[src/rtl/cfc_pkg.sv]
// Shared definitions for the cfc MAC bank and its sequencer: command codes, lane count, FSM states.
// No logic of its own; imported by the sequencer, the issuer and the cfc responder.
package cfc_pkg;

  localparam int CFC_LANES = 4;

  typedef logic [1:0] cfc_op_t;

  localparam cfc_op_t CFC_NOP   = 2'd0;
  localparam cfc_op_t CFC_CLEAR = 2'd1;
  localparam cfc_op_t CFC_MAC   = 2'd2;
  localparam cfc_op_t CFC_GET   = 2'd3;

  typedef enum logic [3:0] {
    ST_IDLE,
    ST_CLR_ISSUE,
    ST_CLR_WAIT,
    ST_FETCH,
    ST_MAC_ISSUE,
    ST_MAC_WAIT,
    ST_GET_ISSUE,
    ST_GET_WAIT,
    ST_OUT,
    ST_ABORT
  } seq_state_t;

  function automatic logic is_wait(seq_state_t s);
    return (s == ST_CLR_WAIT) || (s == ST_MAC_WAIT) || (s == ST_GET_WAIT);
  endfunction

endpackage

[src/rtl/cfc_sequencer_if.sv]
// Bundle of the sequencer's pixel stream, cfc command port, result port and status flags.
// master = sequencer side, slave = front end / cfc / downstream side.
interface cfc_sequencer_if;
  import cfc_pkg::*;

  logic              start;
  logic              in_valid;
  logic              in_ready;
  logic [7:0]        in_pixel;
  logic signed [7:0] in_weight;

  cfc_op_t           op_code;
  logic [1:0]        index;
  logic [7:0]        value_a;
  logic signed [7:0] value_b;
  logic [31:0]       data_out;
  logic              done;

  logic [31:0]       result;
  logic              result_valid;
  logic              result_ready;

  logic              busy;
  logic              error;

  modport master (
    input  start, in_valid, in_pixel, in_weight, data_out, done, result_ready,
    output in_ready, op_code, index, value_a, value_b, result, result_valid, busy, error
  );

  modport slave (
    output start, in_valid, in_pixel, in_weight, data_out, done, result_ready,
    input  in_ready, op_code, index, value_a, value_b, result, result_valid, busy, error
  );

endinterface

[src/rtl/cfc_cmd_issuer.sv]
// Drives a cfc command for the single ISSUE cycle, then qualifies done (never on the first WAIT
// cycle, which may carry a stale done) and flags timeout after TIMEOUT WAIT cycles without one.
module cfc_cmd_issuer
  import cfc_pkg::*;
#(
  parameter int TIMEOUT = 16
) (
  input  logic    clk,
  input  logic    rst,
  input  logic    issue,
  input  cfc_op_t issue_op,
  input  logic    waiting,
  input  logic    done,
  output cfc_op_t op_code,
  output logic    complete,
  output logic    timeout
);

  localparam int CW = $clog2(TIMEOUT + 1);

  logic [CW-1:0] wait_cnt;
  logic          last_wait;

  assign last_wait = (wait_cnt == CW'(TIMEOUT - 1));

  // wait_cnt is the index of the current WAIT cycle; the ISSUE cycle always precedes a WAIT
  always_ff @(posedge clk or posedge rst) begin
    if (rst) begin
      wait_cnt <= '0;
    end else if (issue) begin
      wait_cnt <= '0;
    end else if (waiting && !last_wait) begin
      wait_cnt <= wait_cnt + 1'b1;
    end
  end

  assign op_code  = issue ? issue_op : CFC_NOP;
  assign complete = waiting && (wait_cnt != '0) && done;
  assign timeout  = waiting && last_wait && !complete;

endmodule

[src/rtl/cfc_sequencer.sv]
// Runs one cfc job per start: CLEAR, TAPS*4 MACs round-robin over the lanes, GET, then presents
// the 32-bit lane result on a valid/ready port; pairs are only taken while fetching.
module cfc_sequencer
  import cfc_pkg::*;
#(
  parameter int TAPS    = 9,
  parameter int TIMEOUT = 16
) (
  input  logic     clk,
  input  logic     rst,
  cfc_sequencer_if.master bus
);

  localparam int TW = (TAPS > 1) ? $clog2(TAPS) : 1;

  seq_state_t        state, state_n;
  logic [1:0]        lane;
  logic [TW-1:0]     tap;
  logic [1:0]        index_q;
  logic [7:0]        value_a_q;
  logic signed [7:0] value_b_q;
  logic [31:0]       result_q;
  logic              error_q;

  logic              issue, waiting, complete, timeout;
  cfc_op_t           issue_op;
  logic              start_ok, pair_hs, last_pair;

  assign start_ok  = (state == ST_IDLE) && bus.start;
  assign pair_hs   = (state == ST_FETCH) && bus.in_valid;
  assign last_pair = (lane == 2'(CFC_LANES - 1)) && (tap == TW'(TAPS - 1));
  assign waiting   = is_wait(state);

  cfc_cmd_issuer #(
    .TIMEOUT (TIMEOUT)
  ) u_issuer (
    .clk      (clk),
    .rst      (rst),
    .issue    (issue),
    .issue_op (issue_op),
    .waiting  (waiting),
    .done     (bus.done),
    .op_code  (bus.op_code),
    .complete (complete),
    .timeout  (timeout)
  );

  always_ff @(posedge clk or posedge rst) begin
    if (rst) begin
      state <= ST_IDLE;
    end else begin
      state <= state_n;
    end
  end

  always_comb begin
    state_n  = state;
    issue    = 1'b0;
    issue_op = CFC_NOP;
    case (state)
      ST_IDLE: begin
        if (bus.start) state_n = ST_CLR_ISSUE;
      end
      ST_CLR_ISSUE: begin
        issue    = 1'b1;
        issue_op = CFC_CLEAR;
        state_n  = ST_CLR_WAIT;
      end
      ST_CLR_WAIT: begin
        if (complete)     state_n = ST_FETCH;
        else if (timeout) state_n = ST_ABORT;
      end
      ST_FETCH: begin
        if (bus.in_valid) state_n = ST_MAC_ISSUE;
      end
      ST_MAC_ISSUE: begin
        issue    = 1'b1;
        issue_op = CFC_MAC;
        state_n  = ST_MAC_WAIT;
      end
      ST_MAC_WAIT: begin
        if (complete)     state_n = last_pair ? ST_GET_ISSUE : ST_FETCH;
        else if (timeout) state_n = ST_ABORT;
      end
      ST_GET_ISSUE: begin
        issue    = 1'b1;
        issue_op = CFC_GET;
        state_n  = ST_GET_WAIT;
      end
      ST_GET_WAIT: begin
        if (complete)     state_n = ST_OUT;
        else if (timeout) state_n = ST_ABORT;
      end
      ST_OUT: begin
        if (bus.result_ready) state_n = ST_IDLE;
      end
      ST_ABORT: begin
        state_n = ST_IDLE;
      end
      default: begin
        state_n = ST_IDLE;
      end
    endcase
  end

  // Stream is tap-major: lane steps every MAC, tap steps when lane wraps 3 -> 0
  always_ff @(posedge clk or posedge rst) begin
    if (rst) begin
      lane <= '0;
      tap  <= '0;
    end else if (start_ok) begin
      lane <= '0;
      tap  <= '0;
    end else if ((state == ST_MAC_WAIT) && complete) begin
      lane <= lane + 2'd1;
      if (lane == 2'(CFC_LANES - 1)) tap <= tap + TW'(1);
    end
  end

  always_ff @(posedge clk or posedge rst) begin
    if (rst) begin
      index_q   <= '0;
      value_a_q <= '0;
      value_b_q <= '0;
    end else if (pair_hs) begin
      index_q   <= lane;
      value_a_q <= bus.in_pixel;
      value_b_q <= bus.in_weight;
    end
  end

  always_ff @(posedge clk or posedge rst) begin
    if (rst) begin
      result_q <= '0;
    end else if ((state == ST_GET_WAIT) && complete) begin
      result_q <= bus.data_out;
    end
  end

  // Sticky until the next accepted start, so a host can read it after busy drops
  always_ff @(posedge clk or posedge rst) begin
    if (rst) begin
      error_q <= 1'b0;
    end else if (start_ok) begin
      error_q <= 1'b0;
    end else if (timeout) begin
      error_q <= 1'b1;
    end
  end

  assign bus.in_ready     = (state == ST_FETCH);
  assign bus.result_valid = (state == ST_OUT);
  assign bus.busy         = (state != ST_IDLE);
  assign bus.index        = index_q;
  assign bus.value_a      = value_a_q;
  assign bus.value_b      = value_b_q;
  assign bus.result       = result_q;
  assign bus.error        = error_q;

endmodule

[src/flat_wrapper.sv]
// flat-port wrapper written by rule: the top's interface ports become plain ports
module cfc_sequencer_flat import cfc_pkg::*;
#(
  parameter int TAPS    = 9,
  parameter int TIMEOUT = 16
)
  (clk, rst, bus_start, bus_in_valid, bus_in_pixel, bus_in_weight, bus_data_out, bus_done, bus_result_ready, bus_in_ready, bus_op_code, bus_index, bus_value_a, bus_value_b, bus_result, bus_result_valid, bus_busy, bus_error);
  cfc_sequencer_if bus_i ();
  input  logic clk;
  input  logic rst;
  input wire logic [$bits(bus_i.start)-1:0] bus_start;
  input wire logic [$bits(bus_i.in_valid)-1:0] bus_in_valid;
  input wire logic [$bits(bus_i.in_pixel)-1:0] bus_in_pixel;
  input wire logic [$bits(bus_i.in_weight)-1:0] bus_in_weight;
  input wire logic [$bits(bus_i.data_out)-1:0] bus_data_out;
  input wire logic [$bits(bus_i.done)-1:0] bus_done;
  input wire logic [$bits(bus_i.result_ready)-1:0] bus_result_ready;
  output wire logic [$bits(bus_i.in_ready)-1:0] bus_in_ready;
  output wire logic [$bits(bus_i.op_code)-1:0] bus_op_code;
  output wire logic [$bits(bus_i.index)-1:0] bus_index;
  output wire logic [$bits(bus_i.value_a)-1:0] bus_value_a;
  output wire logic [$bits(bus_i.value_b)-1:0] bus_value_b;
  output wire logic [$bits(bus_i.result)-1:0] bus_result;
  output wire logic [$bits(bus_i.result_valid)-1:0] bus_result_valid;
  output wire logic [$bits(bus_i.busy)-1:0] bus_busy;
  output wire logic [$bits(bus_i.error)-1:0] bus_error;
  assign bus_i.start = bus_start;
  assign bus_i.in_valid = bus_in_valid;
  assign bus_i.in_pixel = bus_in_pixel;
  assign bus_i.in_weight = bus_in_weight;
  assign bus_i.data_out = bus_data_out;
  assign bus_i.done = bus_done;
  assign bus_i.result_ready = bus_result_ready;
  assign bus_in_ready = bus_i.in_ready;
  assign bus_op_code = bus_i.op_code;
  assign bus_index = bus_i.index;
  assign bus_value_a = bus_i.value_a;
  assign bus_value_b = bus_i.value_b;
  assign bus_result = bus_i.result;
  assign bus_result_valid = bus_i.result_valid;
  assign bus_busy = bus_i.busy;
  assign bus_error = bus_i.error;
  cfc_sequencer #(.TAPS(TAPS), .TIMEOUT(TIMEOUT)) u_core (.clk(clk), .rst(rst), .bus(bus_i));
endmodule
[config.mk]
export PLATFORM = ihp-sg13g2
export DESIGN_NAME = cfc_sequencer_flat
export DESIGN_NICKNAME = d
export VERILOG_FILES = /design/src/rtl/cfc_pkg.sv /design/src/rtl/cfc_sequencer_if.sv /design/src/rtl/cfc_cmd_issuer.sv /design/src/rtl/cfc_sequencer.sv /design/src/flat_wrapper.sv
export SDC_FILE = /design/constraint.sdc
export NUM_CORES = 1
export LEC_CHECK = 0
export ABC_AREA = 1
export BUFFER_PORTS_ARGS = -buffer_cell sg13g2_buf_4
export CORE_ASPECT_RATIO = 0.6
export CORE_MARGIN = 20
export CORE_UTILIZATION = 55
export DETAILED_ROUTE_END_ITERATION = 16
export PLACE_DENSITY = 0.95
export SETUP_SLACK_MARGIN = 0.02
export SYNTH_ARGS = -nofsm -noshare
export SYNTH_HDL_FRONTEND = slang
export SYNTH_SLANG_ARGS = --single-unit
[constraint.sdc]
create_clock -name clk -period 2.6 [get_ports clk]
set_input_delay 0 -clock clk [delete_from_list [all_inputs] [get_ports clk]]
set_output_delay 0 -clock clk [all_outputs]
set_load 0.1 [all_outputs]
# After elaboration in Yosys (flattened, before gate mapping)
# Index checks and enable logic that the tools add are counted.
# totals
reg_bits	66
wordCells	71
inputBits	54
output_inout_bits	56
# classes
n_eq_ne	14
mux	21
add_sub_neg	3
n_reduce_logical	24
# ops
op	count
4-bit 2-to-1 mux	10
4-bit one-hot mux with 9 select lines	1
4-bit by 3-bit == test with 1-bit output (second input constant)	4
1-bit logical AND	10
5-bit 2-to-1 mux	2
4-bit by 2-bit == test with 1-bit output (second input constant)	2
4-bit == test (second input constant)	2
2-bit nonzero test	4
2-bit 2-to-1 mux	3
2-bit != test (second input constant)	3
2-bit one-hot mux with 3 select lines	1
5-bit by 1-bit adder with 5-bit output (second input constant)	1
5-bit by 4-bit == test with 1-bit output (second input constant)	1
5-bit nonzero test	1
4-bit by 1-bit adder with 4-bit output (second input constant)	1
4-bit by 1-bit == test with 1-bit output (second input constant)	1
4-bit zero test	1
4-bit nonzero test	1
1-bit 2-to-1 mux	3
3-bit 2-to-1 mux	1
3-bit AND reduction	1
3-bit OR reduction	1
2-bit by 1-bit adder with 2-bit output (second input constant)	1
2-bit == test (second input constant)	1
other kinds (3)	5

# Longest topological paths before layout
# Gate-level depths: netlist of run 1.
# logic_depth
ltp_word	10
depth_mapped	9
depth_no_buf	9

# Hierarchy
# From an unflattened synthesis of run 1, not the netlist that was laid out.
# hier_totals
hier_cells	248
area_unflattened_um2	5301.6
# modules_own_cells
mod	area_each_um2	cells_per_inst	instances	seq_area_each_um2
cfc_sequencer	4741.0	205	1	2988.3
cfc_cmd_issuer	560.6	43	1	244.9

# Worst setup path before layout of run 1
# OpenSTA, ideal clock, no wires.
# synth_path
kind	reg-to-reg
start	reg u_core.state[2]
end	reg u_core.u_issuer.wait_cnt[2]
synth_period_minus_slack_ns	1.482
setup_slack_ns	1.118
path_stages_with_launch	7
path_buffers	0
setup_time_ns	0.127
arrival_time_ns	1.355
t_required_ns	2.473
path_cell_list	dfrbpq_1 > nand2_1 > nor2_1 > a21oi_1 > nand2_1 > nand2b_1 > a22oi_1
# synth_between
elab_chain_len	5
word_cells_on_any_way	13
cone_classes	eq/ne: 6; mux: 2; reduce/logical: 5
# synth_rtl
item	line	text
start, declared	cfc_sequencer.sv:16	seq_state_t state, state_n;
start signal, assigned	cfc_sequencer.sv:52	state <= state_n;
branches (longest 5 deep; another with 5-bit 2-to-1 mux)	-	
end signal, assigned	cfc_cmd_issuer.sv:33	wait_cnt <= wait_cnt + 1'b1;
end, declared	cfc_cmd_issuer.sv:21	logic [CW-1:0] wait_cnt;
# Several ways; the timed one is not identified.
# A chain may end at the register's enable or synchronous reset.

# Worst setup path after layout of run 1
# layout_path
start	reg u_core.state[2]
end	reg u_core.result_q[21] (netlist: u_core.bus.result[21])
# layout_between
elab_chain_len	6
word_cells_on_any_way	8
cone_classes	eq/ne: 3; reduce/logical: 5
# layout_rtl
item	line	text
4-bit by 2-bit == test with 1-bit output / 4-bit by 3-bit == test with 1-bit output (equally long branches)	cfc_pkg.sv:28	return (s == ST_CLR_WAIT) || (s == ST_MAC_WAIT) || (s == ST_GET_WAIT);
1-bit logical OR (2 in series)	cfc_pkg.sv:28	
1-bit logical AND (2 in series)	cfc_cmd_issuer.sv:38	assign complete = waiting && (wait_cnt != '0) && done;
1-bit logical AND *	cfc_sequencer.sv:135	end else if ((state == ST_GET_WAIT) && complete) begin
end signal, assigned	cfc_sequencer.sv:136	result_q <= bus.data_out;
end, declared	cfc_sequencer.sv:22	logic [31:0] result_q;
# Every way passes the cells marked *; elsewhere a longest branch is shown, timed or not.

==> results.json, run 1 <==
{
  "status": "finished with violations",
  "violations": "fanout limit",
  "path_cells": "nand3_1 -> inv_2 -> nand3_1 -> buf_1 -> buf_1 -> mux2_1",
  "ys_ff_latch": 66,
  "clock_skew_ns": 0.004686,
  "num_tap_cells": 0,
  "finalHoldViolCount": 0,
  "cts_root_buf": "buf_4",
  "crit_path_max_incr_delay_ns": 0.31,
  "tritoncts": "done",
  "clock-sinks": 66,
  "port_buffers": 109,
  "htree_num_levels": 4,
  "syn_area_um2": 5380,
  "syn2layout_area_growth_pct": 53.02,
  "yosys.area.top_type": "dfrbpq_1",
  "setup_viol": 0,
  "grt_pass1_wl_um": 25020,
  "p_int_mw": 3.317,
  "startpoint_type": "flop",
  "cp_max_fo": 8,
  "grtUsageTotal_pct": 11.91,
  "required_ns": 2.81,
  "drv_fanout": 1,
  "yosysWarnings": 1,
  "ys.flop_type": "dfrbpq_1",
  "p_per_area_nw_per_um2": 712.9,
  "row_count": 19,
  "p_leak_nw": 165.7,
  "globalplace.congestion": 0.5570,
  "worstSetupPathType": "reg2reg",
  "synth_top_cells_by_count": "66 x dfrbpq_1, 47 x mux2_1, 26 x nand2_1",
  "cts.path.max_buffers": 2,
  "vias": 2911,
  "syn-num-nets": 296,
  "drive_gt1_share_pct": 33.18,
  "clkLatencyLatePin_ns": 0.33,
  "ios": 110,
  "holdWs_ns": 0.09463,
  "synth_area_leaders": "dfrbpq_1 60%, mux2_1 16%, nand2_1 3.5%",
  "finalCriticalPeriod_ns": 1.661,
  "crit_path_top_delay_cell": "nand3_1",
  "dieArea_um2": 19550,
  "antenna_left": 0,
  "peakVddDrop_mv": 8.597,
  "seqPwrFrac_pct": 38.0,
  "maxCapViolations": 0,
  "switching_share_pct": 43.48,
  "tns_ns": 0,
  "grt_max_degree": 17,
  "vias_per_cell": 6.483,
  "drt-initial-drc-count": 242,
  "critPathTopFamily": "buffers and inverters",
  "combPwrFrac_pct": 47.9,
  "cts_buffers": 17,
  "arrival_ns": 1.87,
  "drc": 0,
  "avgSynthCellArea_um2": 22.23,
  "drt_wl_total_um": 17470,
  "synth_top_area_share_pct": 60.10,
  "die_h_um": 116.6,
  "slew-limit-headroom_pct": 86.70,
  "total_power_mw": 5.869,
  "n_antenna_cell": 0,
  "cp-end-kind": "flop",
  "max_freq_ghz": 0.6022,
  "clock_power_share_pct": 14.0,
  "cts_setup_buffers": 0,
  "yosysSeqAreaShare_pct": 60.10,
  "grt_pass1_vias": 2913,
  "wire_per_inst_um": 38.92,
  "antenna_found_initial": 1,
  "worst_pin_slew_ns": 0.3334,
  "grt_setup_unrepaired": "false",
  "core_area_um2": 9136,
  "drtPass1Iterations": 4,
  "final_nets": 491,
  "period_share_pct": 63.87,
  "crit_buf_inv": 3,
  "dp_hpwl_um": 9195,
  "hold_class": "in2reg",
  "synth_cells": 242,
  "clk_pin_slew_worst_paths_ns": 0.03,
  "synth.most_common_cell": "dfrbpq_1",
  "grt.overflow.total": 0,
  "start_util_pct": 58.89,
  "synth_cell_types": 25,
  "die-width_um": 167.7,
  "maxSlewViolCount": 0,
  "power.switching_mw": 2.552
}
cells by family (layout without fill, tap and decap cells):
kind of cell    count (synthesis)  after routing  synth area share, %
mux                            50             50                16.96
buf+inv                        26            233                6.543
xor+xnor                        3              3               0.8094
flops                          66             66                60.10
compound gates                 14             14                2.495
simple gates                   83             83                13.09
stage by stage:
stage	instance area [µm²]	setup WS, ns	std cells	util (%)
2_1_floorplan	5380	1.118	242	-
3_5_place_dp	6866	1.148	363	75.15
6_report	8232	0.9395	449	90.11
5_1_grt	8232	0.8385	449	90.11
3_3_place_gp	6866	1.249	363	75.15
4_1_cts	8216	1.137	448	89.93
worst reg2reg max path: stages, from the launching register on:
cell and delay, ns:
dfrbpq_1 0.25, nand3_1 0.18, inv_2 0.09, nand3_1 0.31, buf_1 0.27, buf_1 0.25, mux2_1 0.20
worst paths after layout:
path                                                   from                           to  slack [ns]  cells past startpoint
worst max-delay path                        u_core.state[2]        u_core.bus.result[21]        0.94                      6
worst min-delay path                           bus_in_valid              u_core.state[2]        0.09                      4
min in group asynchronous                               rst        u_core.bus.value_b[4]        0.39                      3
worst max register to register              u_core.state[2]        u_core.bus.result[21]        0.94                      6
max in group asynchronous                               rst              u_core.state[1]        1.42                      6
worst min register to register  u_core.u_issuer.wait_cnt[4]  u_core.u_issuer.wait_cnt[4]        0.32                      2
area by class of cell:
cell class / count / area (µm²)
inverters: 20 / 123.4
repair buffers: 182 / 2613
clock buffers: 17 / 391.9
multi-input cells: 150 / 1794
fillers: 188 / 903.6
clock inverters: 14 / 76.20
flip-flops and latches: 66 / 3233
per-layer routing:
layer | track usage [%] | wire (µm) | up-vias
Metal5 | 0 | 27 | -
Metal4 | 1.578 | 1687 | 12
Metal3 | 17.05 | 7215 | 210
Metal2 | 30.97 | 8544 | 1426
Metal1 | - | - | 1263
what timing repair did:
item	4_1_cts	5_1_grt
gates resized for setup	0	0
endpoints found under the hold margin	52	4
setup endpoints to repair	0	0
hold buffers	54	1
layout by cell type, fill, tap and decap left out, types with 10 or more instances in the layout:
| cell type | synthesis | layout |
|---|---|---|
| buf_4 | 0 | 110 |
| dfrbpq_1 | 66 | 66 |
| dlygate4sd3_1 | 0 | 55 |
| mux2_1 | 47 | 47 |
| inv_1 | 14 | 28 |
| nand2_1 | 26 | 26 |
| nor2_1 | 17 | 17 |
| buf_1 | 0 | 17 |
| buf_8 | 2 | 16 |
| nand3_1 | 13 | 13 |
| a21oi_1 | 10 | 10 |
power by group through the flow:
stage	registers [mW]	logic, mW	clock network, mW
after floorplan	3.45	0.656	0
after global placement	2.18	2.59	0
after detailed placement	2.19	2.62	0
after CTS	2.19	2.71	0.785
after global routing	2.25	2.90	0.859
final	2.23	2.81	0.824
sequential cells by signal, summed over array words and instances, names as in the netlist:
register,cells
u_core.bus.error,1
u_core.bus.index,2
u_core.bus.result,32
u_core.bus.value_a,8
u_core.bus.value_b,8
u_core.lane,2
u_core.state,4
u_core.tap,4
u_core.u_issuer.wait_cnt,5
Power figures use the tool's default switching activity.
==> run 2, diff against run 1 <==
--- a/config.mk
+++ b/config.mk
@@ -9,9 +9,9 @@
 export BUFFER_PORTS_ARGS = -buffer_cell sg13g2_buf_4
 export CORE_ASPECT_RATIO = 0.6
 export CORE_MARGIN = 20
-export CORE_UTILIZATION = 55
+export CORE_UTILIZATION = 51
 export DETAILED_ROUTE_END_ITERATION = 16
-export PLACE_DENSITY = 0.95
+export PLACE_DENSITY = 0.93
 export SETUP_SLACK_MARGIN = 0.02
 export SYNTH_ARGS = -nofsm -noshare
 export SYNTH_HDL_FRONTEND = slang
==> constraint.sdc (replaced) <==
create_clock -name clk -period 1.6 [get_ports clk]
set_input_delay 0 -clock clk [delete_from_list [all_inputs] [get_ports clk]]
set_output_delay 0 -clock clk [all_outputs]
set_load 0.1 [all_outputs]
==> run 2 against run 1 <==
Against the previous run:
- final cell count grew 0.45%
- hold slack lost 0.028 ns
- global-route usage shrank 2.7 points
- critical path type unchanged
- combinational power grew 57%
- flip-flop and latch count is the same
- the flow still finishes with violations (fanout limit)
==> results.json, run 2 (same netlist as run 1, synthesis figures left out) <==
{
  "ios": 110,
  "n_antenna_cell": 0,
  "clock_skew_ns": 0.004179,
  "finalCriticalPeriod_ns": 1.322,
  "required_ns": 1.82,
  "metal4_length_um": 228,
  "drv_fanout": 1,
  "r2r-end": "u_core.bus.value_b[1]",
  "p_per_area_nw_per_um2": 1127,
  "peakVddDrop_mv": 8.402,
  "clk_pin_slew_worst_paths_ns": 0.03,
  "worstSetupPathType": "reg2reg",
  "final_common_cell": "buf_4",
  "grt_setup_unrepaired": "false",
  "antenna_left": 0,
  "violations": "fanout limit",
  "drt_wl_total_um": 13620,
  "hp-start": "bus_done",
  "drive_gt1_share_pct": 33.48,
  "crit_path_max_incr_delay_ns": 0.38,
  "num_tap_cells": 0,
  "status": "finished with violations",
  "startpoint_type": "flop",
  "cts.path.max_buffers": 2,
  "grt.overflow.total": 0,
  "reg2reg_slack_ns": 0.28,
  "crit_path_top_delay_cell": "dlygate4sd3_1",
  "tritoncts": "done",
  "worst_pin_slew_ns": 0.3472,
  "maxCapViolations": 0,
  "worstReg2RegStart": "u_core.state[2]",
  "start_util_pct": 53.91,
  "final_nets": 493,
  "mostFrequentLayoutCells": "110 x buf_4, 66 x dfrbpq_1, 54 x dlygate4sd3_1",
  "placedCellCount": 366,
  "final_util_pct": 82.58,
  "max_freq_ghz": 0.7565,
  "clkLatencyLatePin_ns": 0.33,
  "postLayoutCellArea_um2": 8241,
  "dp_slack_ns": 0.3283,
  "drt-initial-drc-count": 115,
  "dpl_cell_area_um2": 6891,
  "wl_metal2_um": 7048,
  "wire_per_inst_um": 30.20,
  "tns_ns": 0,
  "largest_reg_flops": 32,
  "arrival_ns": 1.54,
  "slew-limit-headroom_pct": 86.15,
  "clock-sinks": 66,
  "maxSlewViolCount": 0,
  "period_share_pct": 82.62,
  "hold_class": "in2reg",
  "grt_pass1_wl_um": 20430,
  "antenna_found_initial": 0,
  "cts_root_buf": "buf_4",
  "cp-end-kind": "flop",
  "die_h_um": 119.6,
  "dieArea_um2": 20630,
  "core_area_um2": 9979,
  "n_fill_cell": 322,
  "fin_ws_ns": 0.2781,
  "p_leak_nw": 203.8,
  "cts_buffers": 17,
  "drtPass1Iterations": 4,
  "die-width_um": 172.6,
  "grtUsageTotal_pct": 9.178,
  "syn2layout_area_growth_pct": 53.19,
  "globalplace.congestion": 0.5688,
  "dp_hpwl_um": 9170,
  "vias_per_cell": 5.501,
  "min_path_cells": 7,
  "total_power_mw": 9.289,
  "setup_viol": 0,
  "grt_max_degree": 17,
  "grt_pass1_vias": 2717,
  "hold_end": "u_core.state[0]",
  "htree_num_levels": 4,
  "finalHoldViolCount": 0,
  "holdWs_ns": 0.06707,
  "wl_metal3_um": 6341,
  "row_count": 20,
  "drc": 0,
  "r2r_cells": 8,
  "vias": 2481,
  "path_cells": "nor2_2 -> inv_2 -> nor2_2 -> nand2_2 -> inv_2 -> nand2_2 -> mux2_1 -> dlygate4sd3_1",
  "stdcell_count": 451,
  "cts_resized": 0,
  "port_buffers": 109,
  "cp_max_fo": 5
}
[run 2: cell count changes in the layout (fill, tap and decap cells not counted)]
cell	before	now
buf_2	1	3
buf_1	17	18
dlygate4sd3_1	55	54
[run 2: area by class of cell]
| cell class | count | area, µm² | share of cell area [%] |
|---|---|---|---|
| Timing Repair Buffer | 184 | 2622 | 31.81 |
| Sequential cell | 66 | 3233 | 39.23 |
| Inverter | 20 | 123.4 | 1.497 |
| Clock inverter | 14 | 76.20 | 0.9247 |
| Clock buffer | 17 | 391.9 | 4.756 |
| Multi-Input combinational cell | 150 | 1794 | 21.77 |
[run 2: worst max-delay path by stage]
stage | from | cells after the start | to
5_1_grt | u_core.u_issuer.wait_cnt[0] | 5 | u_core.bus.result[15]
3_3_place_gp | u_core.state[2] | 5 | u_core.bus.result[2]
3_5_place_dp | u_core.state[0] | 5 | u_core.bus.result[6]
6_report | u_core.state[2] | 8 | u_core.bus.value_b[1]
2_1_floorplan | u_core.state[2] | 6 | u_core.u_issuer.wait_cnt[2]
4_1_cts | u_core.state[2] | 8 | u_core.bus.value_b[1]
[run 2: report_power, final]
group	switching, mW	total, mW	internal [mW]
Clock	0.513	1.29	0.779
Sequential	0.332	3.58	3.25
Combinational	3.05	4.42	1.37
[run 2: critical path: cells and delay by family, from the launching register on]
family	cells	cell delay (ns)
flops	1	0.21
simple gates	4	0.36
mux	1	0.16
buf+inv	3	0.48
[run 2: what timing repair did]
action / CTS / global route
hold buffers: 54 / 0
setup buffers: 0 / 0
endpoints found under the hold margin: 53 / 0
[run 2: per-layer routing]
layer / up-vias / share of wire [%] / global-route usage, %
Metal2: 1180 / 52 / 22.59
Metal3: 37 / 47 / 14.97
Metal1: 1264 / - / -
Metal4: 0 / 1.7 / 0
Metal5: - / 0 / 0
==> run 3, diff against run 2 <==
==> constraint.sdc (replaced) <==
create_clock -name clk -period 1.3 [get_ports clk]
set_input_delay 0 -clock clk [delete_from_list [all_inputs] [get_ports clk]]
set_output_delay 0 -clock clk [all_outputs]
set_load 0.1 [all_outputs]
==> run 3 against run 2 <==
Against the previous run:
- the run still ends with fanout limit unresolved
- flip-flop and latch count unchanged
- global-route usage down 0.26 points
- design area unchanged
- largest power group unchanged
- highest routed layer is now Metal5
==> results.json, run 3 (same netlist as run 1, synthesis figures left out) <==
{
  "vias": 2530,
  "antenna_found_initial": 0,
  "period_share_pct": 91.39,
  "violations": "fanout limit",
  "postLayoutCellArea_um2": 8241,
  "wl_metal3_um": 5740,
  "n_fill_cell": 312,
  "clock_skew_ns": 0.002947,
  "die-width_um": 172.6,
  "cp-end-kind": "flop",
  "n_antenna_cell": 0,
  "port_buffers": 109,
  "seq_area_um2": 3233,
  "dieArea_um2": 20630,
  "die_h_um": 119.6,
  "start_util_pct": 53.91,
  "setup_viol": 0,
  "num_tap_cells": 0,
  "required_ns": 1.51,
  "final_common_cell": "buf_4",
  "finalCriticalPeriod_ns": 1.188,
  "cts_buffers": 17,
  "tritoncts": "done",
  "slew-limit-headroom_pct": 89.72,
  "drive_gt1_share_pct": 34.44,
  "p_leak_nw": 207.3,
  "drc": 0,
  "drt_wl_total_um": 13530,
  "clkLatencyLatePin_ns": 0.33,
  "antenna_left": 0,
  "ios": 110,
  "core_area_um2": 9979,
  "wl_metal2_um": 7426,
  "mostFrequentLayoutCells": "113 x buf_4, 66 x dfrbpq_1, 52 x dlygate4sd3_1",
  "syn2layout_area_growth_pct": 53.19,
  "grt_max_degree": 17,
  "p_per_area_nw_per_um2": 1382,
  "cts.path.max_buffers": 2,
  "wire_per_inst_um": 30.06,
  "clock-sinks": 66,
  "row_count": 20,
  "dpl_cell_area_um2": 6922,
  "status": "finished with violations",
  "maxSlewViolCount": 0,
  "cp_max_fo": 8,
  "finalHoldViolCount": 0,
  "top_layer": "Metal5",
  "drtPass1Iterations": 5,
  "arrival_ns": 1.40,
  "metal4_length_um": 350,
  "multi_input_area_um2": 1798,
  "dp_hpwl_um": 9078,
  "grt_pass1_wl_um": 19590,
  "startpoint_type": "flop",
  "clk_pin_slew_worst_paths_ns": 0.03,
  "drv_fanout": 1,
  "htree_num_levels": 4,
  "globalplace.congestion": 0.5381,
  "maxCapViolations": 0,
  "grt_pass1_vias": 2672,
  "tns_ns": 0,
  "grt_setup_unrepaired": "false",
  "grt.overflow.total": 0,
  "final_nets": 492,
  "max_freq_ghz": 0.8417,
  "vias_per_cell": 5.622,
  "cts_root_buf": "buf_4",
  "grtUsageTotal_pct": 8.919,
  "worstSetupPathType": "reg2reg",
  "worst_pin_slew_ns": 0.2577,
  "largest_reg_flops": 32,
  "hold_class": "in2reg",
  "peakVddDrop_mv": 9.126,
  "drt-initial-drc-count": 193
}
run 3: cell types whose count changed in the layout (fill, tap and decap cells not counted), sizes merged:
cell / before / now
dlygate4sd3: 54 / 52
buf: 147 / 148
run 3: path summary, 6_finish.rpt:
path,start,endpoint,slack [ns],depth (start not counted)
hold reg to reg,u_core.bus.error,u_core.bus.error,0.31,2
setup reg to reg,u_core.u_issuer.wait_cnt[3],u_core.bus.result[22],0.11,6
hold / removal,bus_done,u_core.lane[0],0.1,6
min in group asynchronous,rst,u_core.bus.value_a[7],0.29,3
max in group asynchronous,rst,u_core.bus.result[10],0.43,5
setup / recovery,u_core.u_issuer.wait_cnt[3],u_core.bus.result[22],0.11,6
run 3: repair_timing:
item | in CTS | in global routing
hold buffers | 52 | 0
setup buffers | 0 | 0
gates resized for setup | 0 | 1
endpoints found under the setup margin | 0 | 2
endpoints found under the hold margin | 57 | 0
run 3: worst max-delay path, stage by stage, from the launching register on:
cell,delay [ns]
dfrbpq_1,0.20
nor3_1,0.15
a21oi_2,0.09
nand3_1,0.05
buf_4,0.13
buf_1,0.23
mux2_1,0.22
run 3: through the flow:
stage          utilization [%]  power (mW)  instances  hold slack [ns]  worst slack [ns]
6_report                 82.58       11.39        450          0.09522            0.1119
5_1_grt                  82.58       11.73        450          0.09049           0.02216
4_1_cts                  82.56       11.32        450          0.05790            0.1213
3_5_place_dp             69.36       9.658        367           0.1951            0.1237
3_3_place_gp             69.36       9.560        367           0.1943            0.1901
2_1_floorplan                -       8.214        242           0.1312           0.03957
run 3: per-layer routing:
| metal | up-vias | GRT usage, % |
|---|---|---|
| Metal1 | 1268 | - |
| Metal2 | 1191 | 23.08 |
| Metal5 | - | 0 |
| Metal4 | 4 | 0.4469 |
| Metal3 | 67 | 13.33 |
run 3: area by class of cell:
type / count / share of cell area [%]
repair buffers: 183 / 31.75
clock inverters: 14 / 0.9247
flip-flops and latches: 66 / 39.23
multi-input cells: 150 / 21.82
inverters: 20 / 1.519
clock buffers: 17 / 4.756
run 3: report_power, final:
part,switching (mW),internal [mW]
sequential,0.397,3.99
clock,0.607,0.959
combinational,3.78,1.64
total,4.79,6.60
